===== src/rtl/pipe_ctrl_pkg.sv =====
// Shared definitions for the pipeline stage controller: state encoding, stage
// bit positions and the enable/flush masks built from them.
package pipe_ctrl_pkg;

    localparam int unsigned NumStages   = 4;
    localparam int unsigned WaitCntBits = 8;

    // Stage register bit positions within StageEnable / StageFlush.
    localparam int unsigned IF_ID  = 0;
    localparam int unsigned ID_EX  = 1;
    localparam int unsigned EX_MEM = 2;
    localparam int unsigned MEM_WB = 3;

    typedef logic [NumStages-1:0] stage_mask_t;

    typedef enum logic [1:0] {
        StRun     = 2'd0,
        StMemWait = 2'd1,
        StHalted  = 2'd2
    } state_e;

    function automatic stage_mask_t stage_bit(input int unsigned idx);
        return stage_mask_t'(1) << idx;
    endfunction

    localparam stage_mask_t EnAll     = '1;
    localparam stage_mask_t EnNone    = '0;
    localparam stage_mask_t EnLoadUse = stage_bit(EX_MEM) | stage_bit(MEM_WB);
    localparam stage_mask_t FlNone    = '0;
    localparam stage_mask_t FlBranch  = stage_bit(IF_ID) | stage_bit(ID_EX);
    // Load-use inserts a bubble into ID/EX while IF/ID holds.
    localparam stage_mask_t FlLoadUse = stage_bit(ID_EX);

endpackage


===== src/rtl/sat_counter.sv =====
// Up-counter that sticks at all-ones; synchronous active-high reset.
module sat_counter #(
    parameter int unsigned WIDTH = 16
) (
    input  logic             Clock,
    input  logic             Reset,
    input  logic             inc,
    output logic [WIDTH-1:0] count
);

    logic [WIDTH-1:0] cnt_d, cnt_q;

    always_comb begin
        cnt_d = cnt_q;
        if (inc && (cnt_q != '1)) begin
            cnt_d = cnt_q + WIDTH'(1);
        end
    end

    always_ff @(posedge Clock) begin
        if (Reset) begin
            cnt_q <= '0;
        end else begin
            cnt_q <= cnt_d;
        end
    end

    assign count = cnt_q;

endmodule


===== src/rtl/pipe_stage_ctrl.sv =====
// Pipeline stage controller: derives per-stage clock enables and flushes from
// hazards, memory handshakes and halt requests, with a memory-wait timeout.
module pipe_stage_ctrl
    import pipe_ctrl_pkg::*;
#(
    parameter int unsigned TIMEOUT  = 15,
    parameter int unsigned CNT_BITS = 16
) (
    input  logic                Clock,
    input  logic                Reset,
    input  logic                Tick,
    input  logic                LoadUse,
    input  logic                BranchTaken,
    input  logic                MemReq,
    input  logic                MemAck,
    input  logic                Halt,
    input  logic                Resume,
    output logic [3:0]          StageEnable,
    output logic [3:0]          StageFlush,
    output logic                Busy,
    output logic                TimeoutFlag,
    output logic [CNT_BITS-1:0] StallCount,
    output logic [1:0]          State
);

    if ((TIMEOUT < 1) || (TIMEOUT > 255)) begin : gen_bad_timeout
        $error("pipe_stage_ctrl: TIMEOUT must be within 1..255");
    end

    localparam logic [WaitCntBits-1:0] TimeoutCnt = WaitCntBits'(TIMEOUT);

    state_e                 state_d, state_q;
    logic [WaitCntBits-1:0] wait_cnt_d, wait_cnt_q;
    logic                   timeout_d, timeout_q;
    logic                   busy_q;
    stage_mask_t            stage_en, stage_fl;

    always_comb begin
        state_d    = state_q;
        wait_cnt_d = wait_cnt_q;
        timeout_d  = timeout_q;
        stage_en   = EnNone;
        stage_fl   = FlNone;

        if (Tick) begin
            if (Halt) begin
                // Halt wins over everything, including an ack in the same cycle.
                state_d    = StHalted;
                wait_cnt_d = '0;
            end else begin
                case (state_q)
                    StRun: begin
                        if (MemReq && !MemAck) begin
                            state_d    = StMemWait;
                            wait_cnt_d = WaitCntBits'(1);
                        end else if (BranchTaken) begin
                            stage_en = EnAll;
                            stage_fl = FlBranch;
                        end else if (LoadUse) begin
                            stage_en = EnLoadUse;
                            stage_fl = FlLoadUse;
                        end else begin
                            stage_en = EnAll;
                        end
                    end
                    StMemWait: begin
                        if (MemAck) begin
                            stage_en   = EnAll;
                            state_d    = StRun;
                            wait_cnt_d = '0;
                        end else if (wait_cnt_q == TimeoutCnt) begin
                            state_d    = StHalted;
                            timeout_d  = 1'b1;
                            wait_cnt_d = '0;
                        end else begin
                            wait_cnt_d = wait_cnt_q + WaitCntBits'(1);
                        end
                    end
                    StHalted: begin
                        if (Resume) begin
                            state_d = StRun;
                        end
                    end
                    default: begin
                        state_d    = StRun;
                        wait_cnt_d = '0;
                    end
                endcase
            end
        end
    end

    always_ff @(posedge Clock) begin
        if (Reset) begin
            state_q    <= StRun;
            wait_cnt_q <= '0;
            timeout_q  <= 1'b0;
            busy_q     <= 1'b0;
        end else begin
            state_q    <= state_d;
            wait_cnt_q <= wait_cnt_d;
            timeout_q  <= timeout_d;
            busy_q     <= (state_d != StRun);
        end
    end

    sat_counter #(
        .WIDTH (CNT_BITS)
    ) u_stall_cnt (
        .Clock (Clock),
        .Reset (Reset),
        .inc   (Tick && (stage_en != EnAll)),
        .count (StallCount)
    );

    assign StageEnable = stage_en;
    assign StageFlush  = stage_fl;
    assign Busy        = busy_q;
    assign TimeoutFlag = timeout_q;
    assign State       = state_q;

endmodule


===== config.mk =====
export PLATFORM = asap7
export DESIGN_NAME = pipe_stage_ctrl
export DESIGN_NICKNAME = d
export VERILOG_FILES = /design/src/rtl/pipe_ctrl_pkg.sv /design/src/rtl/sat_counter.sv /design/src/rtl/pipe_stage_ctrl.sv
export SDC_FILE = /design/constraint.sdc
export NUM_CORES = 1
export LEC_CHECK = 0
export ABC_CLOCK_PERIOD_IN_PS = 270
export BUFFER_PORTS_ARGS = -buffer_cell BUFx2_ASAP7_75t_R
export CAP_MARGIN = 10
export CORE_ASPECT_RATIO = 1.25
export CORE_UTILIZATION = 40
export CORNER = TC
export CTS_BUF_LIST = BUFx16f_ASAP7_75t_R
export CTS_CLUSTER_SIZE = 30
export DETAILED_ROUTE_END_ITERATION = 8
export GPL_TIMING_DRIVEN = 0
export HOLD_SLACK_MARGIN = 6.0
export MAX_ROUTING_LAYER = M5
export PLACE_DENSITY = 0.72
export SKIP_CTS_REPAIR_TIMING = 1
export SLEW_MARGIN = 20
export SYNTH_ARGS = -nofsm -noshare
export SYNTH_HDL_FRONTEND = slang
export SYNTH_SLANG_ARGS = --single-unit

===== constraint.sdc =====
# times in ps, capacitances in fF
create_clock -name Clock -period 270 [get_ports Clock]
set_clock_uncertainty 15 [all_clocks]
set_input_delay 13.5 -clock Clock [delete_from_list [all_inputs] [get_ports Clock]]
set_output_delay 13.5 -clock Clock [all_outputs]
set_load 0.5 [all_outputs]

===== asap7_excerpts/config.mk =====
# From asap7/config.mk (excerpt)
# A value set with ?= is a default, which the design's own settings replace.
export DONT_USE_CELLS          = *x1p*_ASAP7* *xp*_ASAP7*
export DONT_USE_CELLS          += SDF* ICG*
export IO_PLACER_H             ?= M4
export IO_PLACER_V             ?= M5
export MIN_ROUTING_LAYER       ?= M2
export MIN_CLK_ROUTING_LAYER   ?= M4
export MAX_ROUTING_LAYER       ?= M7

===== asap7_excerpts/tech.lef =====
# From asap7/lef/asap7_tech_1x_201209.lef (excerpt)
LAYER M2
  TYPE ROUTING ;
  DIRECTION HORIZONTAL ;
  WIDTH 0.018 ;
  PITCH 0.045 0.036 ;
END M2
LAYER M3
  TYPE ROUTING ;
  DIRECTION VERTICAL ;
  PITCH 0.036 ;
  WIDTH 0.018 ;
END M3
LAYER M4
  TYPE ROUTING ;
  DIRECTION HORIZONTAL ;
  PITCH 0.048 ;
  WIDTH 0.024 ;
END M4
LAYER M5
  TYPE ROUTING ;
  DIRECTION VERTICAL ;
  PITCH 0.048 ;
  WIDTH 0.024 ;
END M5
LAYER M6
  TYPE ROUTING ;
  DIRECTION HORIZONTAL ;
  PITCH 0.064 ;
  WIDTH 0.032 ;
END M6
LAYER M7
  TYPE ROUTING ;
  DIRECTION VERTICAL ;
  PITCH 0.064 ;
  WIDTH 0.032 ;
  TYPE ROUTING ;
  DIRECTION VERTICAL ;
END M7
# From asap7/lef/asap7sc7p5t_28_R_1x_220121a.lef (excerpt)
SITE asap7sc7p5t
  CLASS CORE ;
  SIZE 0.054 BY 0.270 ;
END asap7sc7p5t

===== asap7_excerpts/setRC.tcl =====
# From asap7/setRC.tcl (excerpt)
# kohm/um and fF/um, for estimates until the routed wires are extracted.
set_layer_rc -layer M2 -resistance 4.62311E-02 -capacitance 1.84542E-01
set_layer_rc -layer M3 -resistance 3.63251E-02 -capacitance 1.53955E-01
set_layer_rc -layer M4 -resistance 2.03083E-02 -capacitance 1.89434E-01
set_layer_rc -layer M5 -resistance 1.93005E-02 -capacitance 1.71593E-01
set_layer_rc -layer M6 -resistance 1.18619E-02 -capacitance 1.76146E-01
set_layer_rc -layer M7 -resistance 1.25311E-02 -capacitance 1.47030E-01
set_wire_rc -signal -resistance 3.23151E-02 -capacitance 1.73323E-01
set_wire_rc -clock -resistance 5.13971E-02 -capacitance 1.44549E-01

===== asap7_excerpts/cells.lib =====
/* An excerpt, not the whole library; the values are those that the flow read. Cells: for some kinds
   of gate, the type with the most instances after synthesis of run 1. Some cells of the worst setup
   path after layout of run 1 are included. Some of that path's arcs have their delay table, with
   only the index points near the path's slews and loads. The other tables are samples, cut to their
   first index points. Units and nominal conditions, the same in each file, are given once.
   Everything else is left out. */
/* asap7/lib/NLDM/asap7sc7p5t_INVBUF_RVT_TT_nldm_220122.lib.gz */
library (asap7sc7p5t_INVBUF_RVT_TT_nldm_211120) {
  delay_model : table_lookup;
  capacitive_load_unit (1,ff);
  leakage_power_unit : "1pW";
  time_unit : "1ps";
  voltage_unit : "1V";
  nom_temperature : 25;
  nom_voltage : 0.7;
  operating_conditions (PVT_0P7V_25C) {
    process : 1;
    temperature : 25;
    voltage : 0.7;
  }
  lu_table_template (delay_template_7x7_x1) {
    variable_1 : input_net_transition;
    variable_2 : total_output_net_capacitance;
  }
  cell (BUFx6f_ASAP7_75t_R) {
    area : 0.1458;
    pin (Y) {
      direction : output;
      function : "A";
      timing () {
        related_pin : "A";
        timing_sense : positive_unate;
        timing_type : combinational;
        cell_rise (delay_template_7x7_x1) {
          index_1 ("5, 10, 20");
          index_2 ("2.88, 5.76");
          values ( \
            "14.6889, 17.1104", \
            "16.4199, 18.8364", \
            "19.7255, 22.1322" \
          );
        }
      }
    }
    pin (A) {
      direction : input;
      capacitance : 1.20287;
    }
  }
  cell (INVx1_ASAP7_75t_R) {
    area : 0.04374;
    leakage_power () {
      value : 51.1588;
    }
    pin (Y) {
      direction : output;
      function : "!A";
    }
    pin (A) {
      direction : input;
      capacitance : 0.619928;
    }
  }
  cell (INVx5_ASAP7_75t_R) {
    area : 0.10206;
    pin (Y) {
      direction : output;
      function : "!A";
      timing () {
        related_pin : "A";
        timing_sense : negative_unate;
        timing_type : combinational;
        cell_rise (delay_template_7x7_x1) {
          index_1 ("10, 20");
          index_2 ("2.88, 5.76");
          values ( \
            "7.86283, 10.3003", \
            "10.396, 13.6322" \
          );
        }
      }
    }
    pin (A) {
      direction : input;
      capacitance : 2.90749;
    }
  }
}
/* asap7/lib/NLDM/asap7sc7p5t_OA_RVT_TT_nldm_211120.lib.gz */
library (asap7sc7p5t_OA_RVT_TT_nldm_211120) {
  lu_table_template (delay_template_7x7_x1) {
    variable_1 : input_net_transition;
    variable_2 : total_output_net_capacitance;
  }
  cell (OA211x2_ASAP7_75t_R) {
    area : 0.11664;
    pin (Y) {
      direction : output;
      function : "(A1 * B * C) + (A2 * B * C)";
      timing () {
        related_pin : "A2";
        timing_sense : positive_unate;
        timing_type : combinational;
        cell_fall (delay_template_7x7_x1) {
          index_1 ("5, 10");
          index_2 ("1.44, 2.88, 5.76");
          values ( \
            "31.5578, 35.5282, 41.8861", \
            "32.887, 36.8456, 43.1907" \
          );
        }
      }
    }
    pin (A1) {
      direction : input;
      capacitance : 0.488092;
    }
    pin (A2) {
      direction : input;
      capacitance : 0.516908;
    }
    pin (B) {
      direction : input;
      capacitance : 0.393812;
    }
    pin (C) {
      direction : input;
      capacitance : 0.404454;
    }
  }
}
/* asap7/lib/NLDM/asap7sc7p5t_SEQ_RVT_TT_nldm_220123.lib */
library (asap7sc7p5t_SEQ_RVT_TT_nldm_220123) {
  lu_table_template (delay_template_7x7) {
    variable_1 : input_net_transition;
    variable_2 : total_output_net_capacitance;
  }
  power_lut_template (passive_power_template_7x1) {
    variable_1 : input_transition_time;
  }
  cell (DFFHQNx1_ASAP7_75t_R) {
    area : 0.2916;
    leakage_power () {
      value : 229.737;
    }
    pin (QN) {
      direction : output;
      function : "IQN";
      timing () {
        related_pin : "CLK";
        timing_sense : non_unate;
        timing_type : rising_edge;
        cell_fall (delay_template_7x7) {
          index_1 ("10, 20, 40");
          index_2 ("0.72, 1.44, 2.88");
          values ( \
            "47.1353, 52.3665, 60.6831", \
            "50.4067, 55.6394, 63.9543", \
            "56.0443, 61.2689, 69.5821" \
          );
        }
      }
    }
    pin (CLK) {
      direction : input;
      capacitance : 0.474736;
      internal_power () {
        when : "(!D * !QN)";
        fall_power (passive_power_template_7x1) {
          index_1 ("5, 10, 20");
          values ( \
            "0.573837, 0.570405, 0.564506" \
          );
        }
      }
    }
    pin (D) {
      direction : input;
      capacitance : 0.558822;
    }
    ff (IQN,IQNN) {
      clocked_on : "CLK";
      next_state : "!D";
    }
  }
}
/* asap7/lib/NLDM/asap7sc7p5t_SIMPLE_RVT_TT_nldm_211120.lib.gz */
library (asap7sc7p5t_SIMPLE_RVT_TT_nldm_211120) {
  lu_table_template (delay_template_7x7_x1) {
    variable_1 : input_net_transition;
    variable_2 : total_output_net_capacitance;
  }
  cell (OR3x1_ASAP7_75t_R) {
    area : 0.08748;
    leakage_power () {
      value : 98.7865;
    }
    pin (Y) {
      direction : output;
      function : "(A) + (B) + (C)";
    }
    pin (A) {
      direction : input;
      capacitance : 0.591509;
    }
    pin (B) {
      direction : input;
      capacitance : 0.553062;
    }
    pin (C) {
      direction : input;
      capacitance : 0.553348;
    }
  }
  cell (OR4x1_ASAP7_75t_R) {
    area : 0.10206;
    pin (Y) {
      direction : output;
      function : "(A) + (B) + (C) + (D)";
      timing () {
        related_pin : "D";
        timing_sense : positive_unate;
        timing_type : combinational;
        cell_fall (delay_template_7x7_x1) {
          index_1 ("5, 10, 20");
          index_2 ("1.44, 2.88, 5.76");
          values ( \
            "40.7448, 47.3437, 58.3922", \
            "41.7428, 48.3407, 59.393", \
            "43.6281, 50.2253, 61.2706" \
          );
        }
      }
    }
    pin (A) {
      direction : input;
      capacitance : 0.596175;
    }
    pin (B) {
      direction : input;
      capacitance : 0.551855;
    }
    pin (C) {
      direction : input;
      capacitance : 0.547777;
    }
    pin (D) {
      direction : input;
      capacitance : 0.567232;
    }
  }
}

* Use of the excerpt's cells after synthesis of run 1 *
cells by type
  cell                           number  total area (um^2)
  INVx1                          30      1.312
  DFFHQNx1                       28      8.165
  OR3x1                          14      1.225
  OR4x1                          10      1.021
  OA211x2                        7       0.816
  BUFx6f                         3       0.437
  types not in the excerpt (28)  133     14.449
  total                          225     27.425

* Worst setup path after layout of run 1, arc by arc *
Loads are pin plus wire capacitance. Wire resistance can move a delay away from a plain table lookup.

launch
  kind = reg-to-output
  clock arrival at the launching flip-flop = 38.3 ps

arcs
  cell      timing arc  transitions  wire delay to the input (ps)  slew at the input (ps)  output load (fF)  cell delay (ps)
  DFFHQNx1  CLK->QN     rise->fall   0.0                           13.9                    2.47              59.5
  BUFx6f    A->Y        fall->fall   0.1                           32.7                    3.74              25.6
  OA211x2   A2->Y       fall->fall   0.4                           10.0                    0.74              30.9
  OR4x1     D->Y        fall->fall   0.1                           13.0                    1.54              42.6
  BUFx6f    A->Y        fall->fall   0.3                           20.1                    5.95              23.3
  INVx5     A->Y        fall->rise   1.0                           12.4                    3.28              8.7
  BUFx6f    A->Y        rise->rise   0.4                           9.7                     5.07              17.9
  BUFx6f    A->Y        rise->rise   1.0                           12.5                    1.24              15.8
  BUFx6f    A->Y        rise->rise   0.1                           6.3                     0.60              13.2

end of the path
  arrival = 279.3 ps
  data required time = 241.5 ps
  slack = -37.8 ps

==> results of run 1 <==
-- sequential cells by signal, indices dropped and copies added, names as in the netlist --
signal / cells
u_stall_cnt.count: 16
Busy: 1
wait_cnt_q: 8
TimeoutFlag: 1
State: 2
-- metal layers --
| layer | share of wire, % | global-route usage, % | vias up |
|---|---|---|---|
| M1 | - | - | 900 |
| M6 | 0 | - | 0 |
| M7 | 0 | - | - |
| M2 | 39 | 14.7 | 1243 |
| M5 | 2.3 | 1.58 | 0 |
| M3 | 51 | 14.2 | 131 |
| M4 | 7.2 | 1.94 | 16 |
-- cells by family after synthesis --
family / after synthesis / synth area share, %
AO/OA/AOI/OAI: 48 / 24.5
other: 1 / 0.159
buffers and inverters: 53 / 11.9
XOR/XNOR: 1 / 0.585
AND/OR/NAND/NOR: 94 / 33.2
flip-flops: 28 / 29.8
-- layout make-up --
type / instances / area (µm²) / share of cell area [%]
inverter: 34 / 1.59 / 4.54
clock buffer: 3 / 0.962 / 2.75
tap: 66 / 1.92 / 5.50
timing repair buffer: 53 / 4.45 / 12.7
buffer: 18 / 1.78 / 5.08
multi-input combinational: 143 / 16.0 / 45.6
clock inverter: 1 / 0.0729 / 0.208
tie: 2 / 0.0875 / 0.250
sequential: 28 / 8.16 / 23.3
-- worst min-delay path, stage by stage --
cell and delay (ps):
BUFx2_ASAP7_75t_R 16, OR5x1_ASAP7_75t_R 20, AO21x1_ASAP7_75t_R 19, AOI21x1_ASAP7_75t_R 9
-- report_power, final --
group	internal [W]	total [W]	switching (W)
registers	0.000126	0.000126	0.000000663
logic	0.0000196	0.0000408	0.0000212
clock network	0.0000788	0.000127	0.0000477
-- layout by cell type (no fill, tap or decap), types with 10 or more instances in the layout --
master / instances
DFFHQNx1_ASAP7_75t_R: 28
BUFx2_ASAP7_75t_R: 43
NAND2x1_ASAP7_75t_R: 10
OR4x1_ASAP7_75t_R: 10
NOR2x1_ASAP7_75t_R: 10
INVx1_ASAP7_75t_R: 30
AND4x1_ASAP7_75t_R: 11
BUFx3_ASAP7_75t_R: 19
AND3x1_ASAP7_75t_R: 10
OR3x1_ASAP7_75t_R: 14
-- how the worst max path moves through the flow --
stage / endpoint / from / slack, ps / depth (start not counted)
floorplan: u_stall_cnt.count[0] / State[0] / -16 / 8
global placement: u_stall_cnt.count[7] / State[0] / -30 / 8
detailed placement: u_stall_cnt.count[5] / State[0] / -31 / 8
CTS: StageEnable[1] / State[0] / -56 / 8
global route: StageEnable[1] / State[0] / -43 / 8
finish: StageEnable[1] / State[0] / -38 / 8
-- per-stage QoR --
step	setup slack, ps	power [W]	area, µm²	TNS [ps]	std cells
2_1_floorplan	-15.9	0.000155	27.5	-149	226
3_3_place_gp	-30.3	0.000164	31.8	-353	325
3_5_place_dp	-31.2	0.000164	31.8	-355	325
4_1_cts	-55.8	0.000288	32.9	-402	329
5_1_grt	-42.7	0.000300	35.0	-443	348
6_report	-37.8	0.000294	35.0	-371	348
==> run summary, run 1 <==
The tools report the slack of the worst reg-to-reg path as -33 ps. The startpoint identified for the worst hold timing path is Halt. The capture endpoint of the worst hold path was wait_cnt_q[2]. For this block, the routed nets add up to 599 µm of wire. The worst-case setup margin in the final layout came out at -37.8 ps. Clock-pin slew was measured on the worst setup and hold paths at 14 ps.

The tools report the number of slew-limit violations in the final report as 0. The final period demand of the worst path works out to 308 ps. From synthesis to final layout, the design area changed by 27.6%. Among the stages of the critical path, the cell type that occurs most often is BUFx6f_ASAP7_75t_R. In the synthesized netlist the dominant register cell turns out to be DFFHQNx1_ASAP7_75t_R.

After synthesis, the mean cell area works out to 0.122 µm². The clock passes through at most 2 buffers. The first global-routing pass estimated 919 µm of wire. Across every metal layer, demand over resource in global routing totals 8.74%. Clock latency on the worst-skew pair, taken at its later pin, is 38 ps. The tools report the area of the die as 106 µm².

The run finished, with violations left. Amount of wire on M3 after detailed routing: 307 µm. The final reports fail on setup timing.

Post-synthesis async set-or-reset flop share: 0%. The tools report the root buffer selected by CTS as BUFx16f_ASAP7_75t_R. After detailed routing, the number of remaining DRC violations is 0. Port buffering added 33 buffers.

For the detailed-routing iteration count for the pre-antenna-repair pass, the log shows 3. The H-tree depth reported by CTS is 1, and the count of nets after finishing is 292. For this design the ratio of total power to cell area is 8390 mW/mm². The tools report the detailed-routed wire length on M4 as 43 µm. The cell area that synthesis handed to floorplanning was 27.4 µm². The worst reg-to-reg path cell count is 9, and the instance count along the most critical hold path is 4. Along the worst path, the maximum fanout reaches 5.

The largest individual stage delay along the critical path comes from the cell DFFHQNx1_ASAP7_75t_R. The class of the most critical hold timing path was primary input to flop. The largest net degree at the start of global routing was 17. For this run, the share of the core covered by cells in the final layout is 53.5%. The share of the Yosys chip area taken by registers is 29.8%. Ranked by total cell area, the synthesized netlist is headed by DFFHQNx1_ASAP7_75t_R (30%), AO31x2_ASAP7_75t_R (6.8%), INVx1_ASAP7_75t_R (4.8%). The worst setup path is captured at an output pin. In this run the horizontal extent of the chip is 9.41 µm. Setup violations remaining at the end of the flow were counted as 16. The routed length on M2 came out at 233 µm.

Hold is met by 12.5 ps. Dividing the detail-routed wire length by the instance count gives 1.72 µm. Detailed placement finished with a half-perimeter wire length of 431 µm. The floorplan step defined a core boundary enclosing 65.4 µm². The congestion estimate from routability-driven global placement came to 0.600.

Of the post-synthesis cell area, the dominant cell type holds 29.8%. Fill cells in the final layout number 358. From bottom edge to top edge, the die measures 11.3 µm. After technology mapping, the gate count stands at 225.

For the sum of overflow across all layers after global routing, the log shows 0. Category of cells accounting for the largest share of critical-path delay: buffers and inverters. The number of buffers and inverters on the critical path is 6. In this design, the stage delay of the slowest critical-path cell is 59 ps. The portion of the clock cycle consumed by the worst path in the final layout is 114%. The end of the worst register-to-register path is u_stall_cnt.count[5]. The tools report the number of global-route vias before repair as 2035. The number of top-level pins was 37; the number of register bits inferred by synthesis was 28. The maximum resistive drop on vdd came out at 3.24 mV. Max-cap violations in this run came to 0. In the final layout, the share of cells above drive strength 1 is 44.3%. The number of design-rule violations left by the first detailed-router iteration is 28, and the top achievable clock speed is 3250 MHz.

The worst register-to-register path begins at State[0]. For the normalized max-slew margin, the log shows 80.4%. The clock drives 28 sinks.

The synthesis warning total was 1. The number of clock buffers added by TritonCTS is 3. The number of vias per cell after detailed routing was 6.58.

Traced cell by cell, the critical path runs through BUFx6f > OA211x2 > OR4x1 > BUFx6f > INVx5 > BUFx6f > BUFx6f > BUFx6f. STA classifies the critical path startpoint as a flop. The number of nets with antenna violations after routing came out at 0. The class of the most critical setup path is flop to output pin. After synthesis, the netlist uses 34 different library cells. The initial utilization of the core area, before any placement, comes to 41.9%. TritonCTS built the clock tree. The synthesized design spends more area on one cell type than any other, namely DFFHQNx1_ASAP7_75t_R. In this run the static leakage power is 35.4 nW. 0 antenna diodes ended up in the layout. Row generation in the floorplan step produced 33 rows. The worst path required time came out at 242 ps. In the synthesized netlist, the cells that appear most often are INVx1_ASAP7_75t_R (30), DFFHQNx1_ASAP7_75t_R (28), OR3x1_ASAP7_75t_R (14). Setup repair after global routing could not meet its margin everywhere.

The run gives 279 ps as the arrival time of the worst setup path. The most frequent cell after synthesis is INVx1_ASAP7_75t_R. For this block, the via count after detailed routing is 2290.

The final hold violation count was 0; the slew at the pin with the worst max-slew slack was 62.8 ps.
Note: power is estimated with default switching activity, not from simulation.
==> run 2: changes to the inputs <==
Settings changed: CTS_BUF_LIST BUFx16f_ASAP7_75t_R to BUFx8_ASAP7_75t_R, CTS_CLUSTER_DIAMETER from default to 30.
==> run summary, run 2 (synthesized netlist as in run 1, its figures left out) <==
The run finished, with violations left. The final reports fail on setup timing. The cell sitting at the root of the clock tree is a BUFx8_ASAP7_75t_R. The number of antenna diodes in the final layout is 0. The critical path starts at State[0]. For the number of inserted filler cells in the final layout, the log shows 364. For the pin with the worst max-slew slack, the measured transition is 63.3 ps. In the layout the commonest cells are BUFx2_ASAP7_75t_R (46), INVx1_ASAP7_75t_R (30), DFFHQNx1_ASAP7_75t_R (28), BUFx3_ASAP7_75t_R (22), OR3x1_ASAP7_75t_R (14). Across the whole layout, storage elements account for 8.16 µm².

The tool flagged a number of max-cap violations equal to 0. In this run the tightest slew margin relative to its limit is 80.2%. At the worst endpoint, the arrival time is 342 ps. The first global-routing pass estimated 914 µm of wire. The final hold violation count is 0. TritonCTS built the clock tree. After detailed routing, the number of vias per cell comes to 6.48. The tools report the largest net degree at the start of global routing as 17.

The worst setup path is launched from a flop. Before antenna repair, the detailed router went through 4 iterations. Number of nets with antenna violations after routing: 0. The placeable core region came out at 65.4 µm².

In this run the number of cells on the critical path is 10. Traced cell by cell, the critical path runs through BUFx6f > OA211x2 > OR4x1 > BUFx6f > INVx5 > BUFx6f > BUFx3 > BUFx6f > OA31x2 > OA21x2. The number of DRC violations after detailed routing is 0, and the placed cell count is 325. The class of the most critical hold timing path was primary input to flop. Along the worst path, the maximum fanout reaches 5. The logs give 1.71% for the M4 track demand over resource in global routing and 0 for the sum of overflow across all layers after global routing. After global routing, the most crowded layer is M2.

Clock tree synthesis found a total of 28 sinks. STA classifies the critical path endpoint as a flop. The tools report the worst reg2reg path startpoint as State[0]. The portion of the clock cycle consumed by the worst path in the final layout works out to 119%.

The run gives 41.9% as the effective utilization at floorplan. The run gives 0.600 as the final weighted congestion of routability-driven global placement. The class of the most critical setup path is flop to flop. The later pin in the worst-skew pair is clocked with a latency of 48 ps.

Category of cells accounting for the largest share of critical-path delay: buffers and inverters. The number of slew-limit violations in the final report came out at 0. The run gives 431 µm as the placed wire-length estimate.

The end of the worst register-to-register path was u_stall_cnt.count[5]. VDD sags by at most 2.42 mV. The M3 capacity usage during global routing came out at 14.2%.

The fraction of layout cells with a size suffix above 1 was 46.0%; the instance count along the most critical hold path was 4. The vertical die dimension works out to 11.3 µm. The tools report the M2 demand-to-capacity share in global routing as 14.5%.

Total negative slack: -503 ps. The number of buffer cells added on primary ports came out at 33. For the worst path required time, the log shows 292 ps. In this run the deepest clock path goes through 2 buffers. For the setup-violating endpoint count in the final report, the log shows 17. Leaving out fill and tap cells, the most frequent cell in the layout is BUFx2_ASAP7_75t_R. Wires add up to 599 µm. The via total after detailed routing came out at 2314. The detailed router finished its first iteration with 25 violations. For this design the ratio of total power to cell area is 7050 mW/mm². Based on the critical path, the design can be clocked at up to 3120 MHz. The slack of the worst reg-to-reg path came out at -50 ps.

After detailed routing, the average wire length per cell comes to 1.68 µm. On the critical path, the stage with the largest delay is an instance of DFFHQNx1_ASAP7_75t_R. The die width was 9.41 µm; the area taken by multi-input logic gates was 16.0 µm².

The run gives 1 as the H-tree depth reported by CTS. The worst reg-to-reg path cell count came out at 10. End point of the critical path: u_stall_cnt.count[5]. Compared with the post-synthesis result, the final layout area differs by 28.9%.

The global-route total usage across every layer is 8.67%. The area of the die was 106 µm²; the number of top-level pins was 37. The clock-pin slew on the worst setup and hold paths is 20 ps, and the number of flip-flops under the largest register name is 16. Post-route core utilization: 54.0%. The analysis attributes to cell leakage a power of 35.9 nW. Counting the buffers created by CTS gives 3. Worst-case setup margin in the final layout: -50.0 ps. On the worst path, the slowest cell contributes a delay of 61 ps. Number of buffer and inverter instances along the worst setup path: 6.

The number of global-route vias before repair came out at 2037. After floorplanning, the core was divided into 33 placement rows. In this design, the critical path's most frequently occurring cell is BUFx6f_ASAP7_75t_R.

After the flow finishes, the layout carries non-filler instances totaling 357. Setup repair after global routing could not meet its margin everywhere. The tools report the final-layout worst hold slack as 5.54 ps. The count of nets after finishing is 301, and the final period demand of the worst path is 320 ps.
## run 2: cell count changes in the layout (fill, tap and decap cells not counted)
| cell | before | now |
|---|---|---|
| BUFx16f_ASAP7_75t_R | 3 | 0 |
| BUFx6f_ASAP7_75t_R | 8 | 12 |
| BUFx3_ASAP7_75t_R | 19 | 22 |
| BUFx2_ASAP7_75t_R | 43 | 46 |
| BUFx12f_ASAP7_75t_R | 1 | 0 |
| BUFx8_ASAP7_75t_R | 0 | 3 |
## run 2: final cells by class
cell class,instances,share of cell area (%)
Tie cell,2,0.247
Multi-Input combinational cell,143,45.2
Tap cell,66,5.44
Timing Repair Buffer,62,14.8
Clock buffer,3,1.48
Inverter,34,4.49
Sequential cell,28,23.1
Clock inverter,1,0.206
Buffer,18,5.03
## run 2: metrics by stage
stage               instance area, µm²  setup slack (ps)  power [W]
floorplan                         27.5             -15.9   0.000155
global placement                  31.8             -30.3   0.000164
detailed placement                31.8             -31.2   0.000164
CTS                               32.4             -67.2   0.000241
global route                      35.4             -55.4   0.000256
finish                            35.4             -50.0   0.000249
## run 2: routing by layer
metal | vias to the layer above | part of all wire [%] | wire length (µm)
M7 | - | 0 | 0
M6 | 0 | 0 | 0
M5 | 0 | 2.5 | 15
M4 | 18 | 7.5 | 45
M3 | 134 | 52 | 310
M2 | 1244 | 38 | 227
M1 | 918 | - | -
## run 2: power breakdown
part / switching [W] / leakage, nW / internal [W] / total (W)
sequential: 0.000000664 / 6.15 / 0.000124 / 0.000125
clock: 0.0000413 / 0.793 / 0.0000397 / 0.0000811
combinational: 0.0000217 / 29.0 / 0.0000217 / 0.0000434
## run 2: worst min path at each step
stage / start / to
after global placement: u_stall_cnt.count[2] / u_stall_cnt.count[2]
after CTS: Reset / wait_cnt_q[6]
after detailed placement: Reset / wait_cnt_q[6]
final: MemAck / wait_cnt_q[2]
after global routing: MemAck / wait_cnt_q[2]
after floorplan: Reset / wait_cnt_q[4]
## run 2: worst min-delay path, stage by stage
cell	delay, ps
BUFx2_ASAP7_75t_R	19
OR5x1_ASAP7_75t_R	21
AO21x1_ASAP7_75t_R	19
AOI21x1_ASAP7_75t_R	9
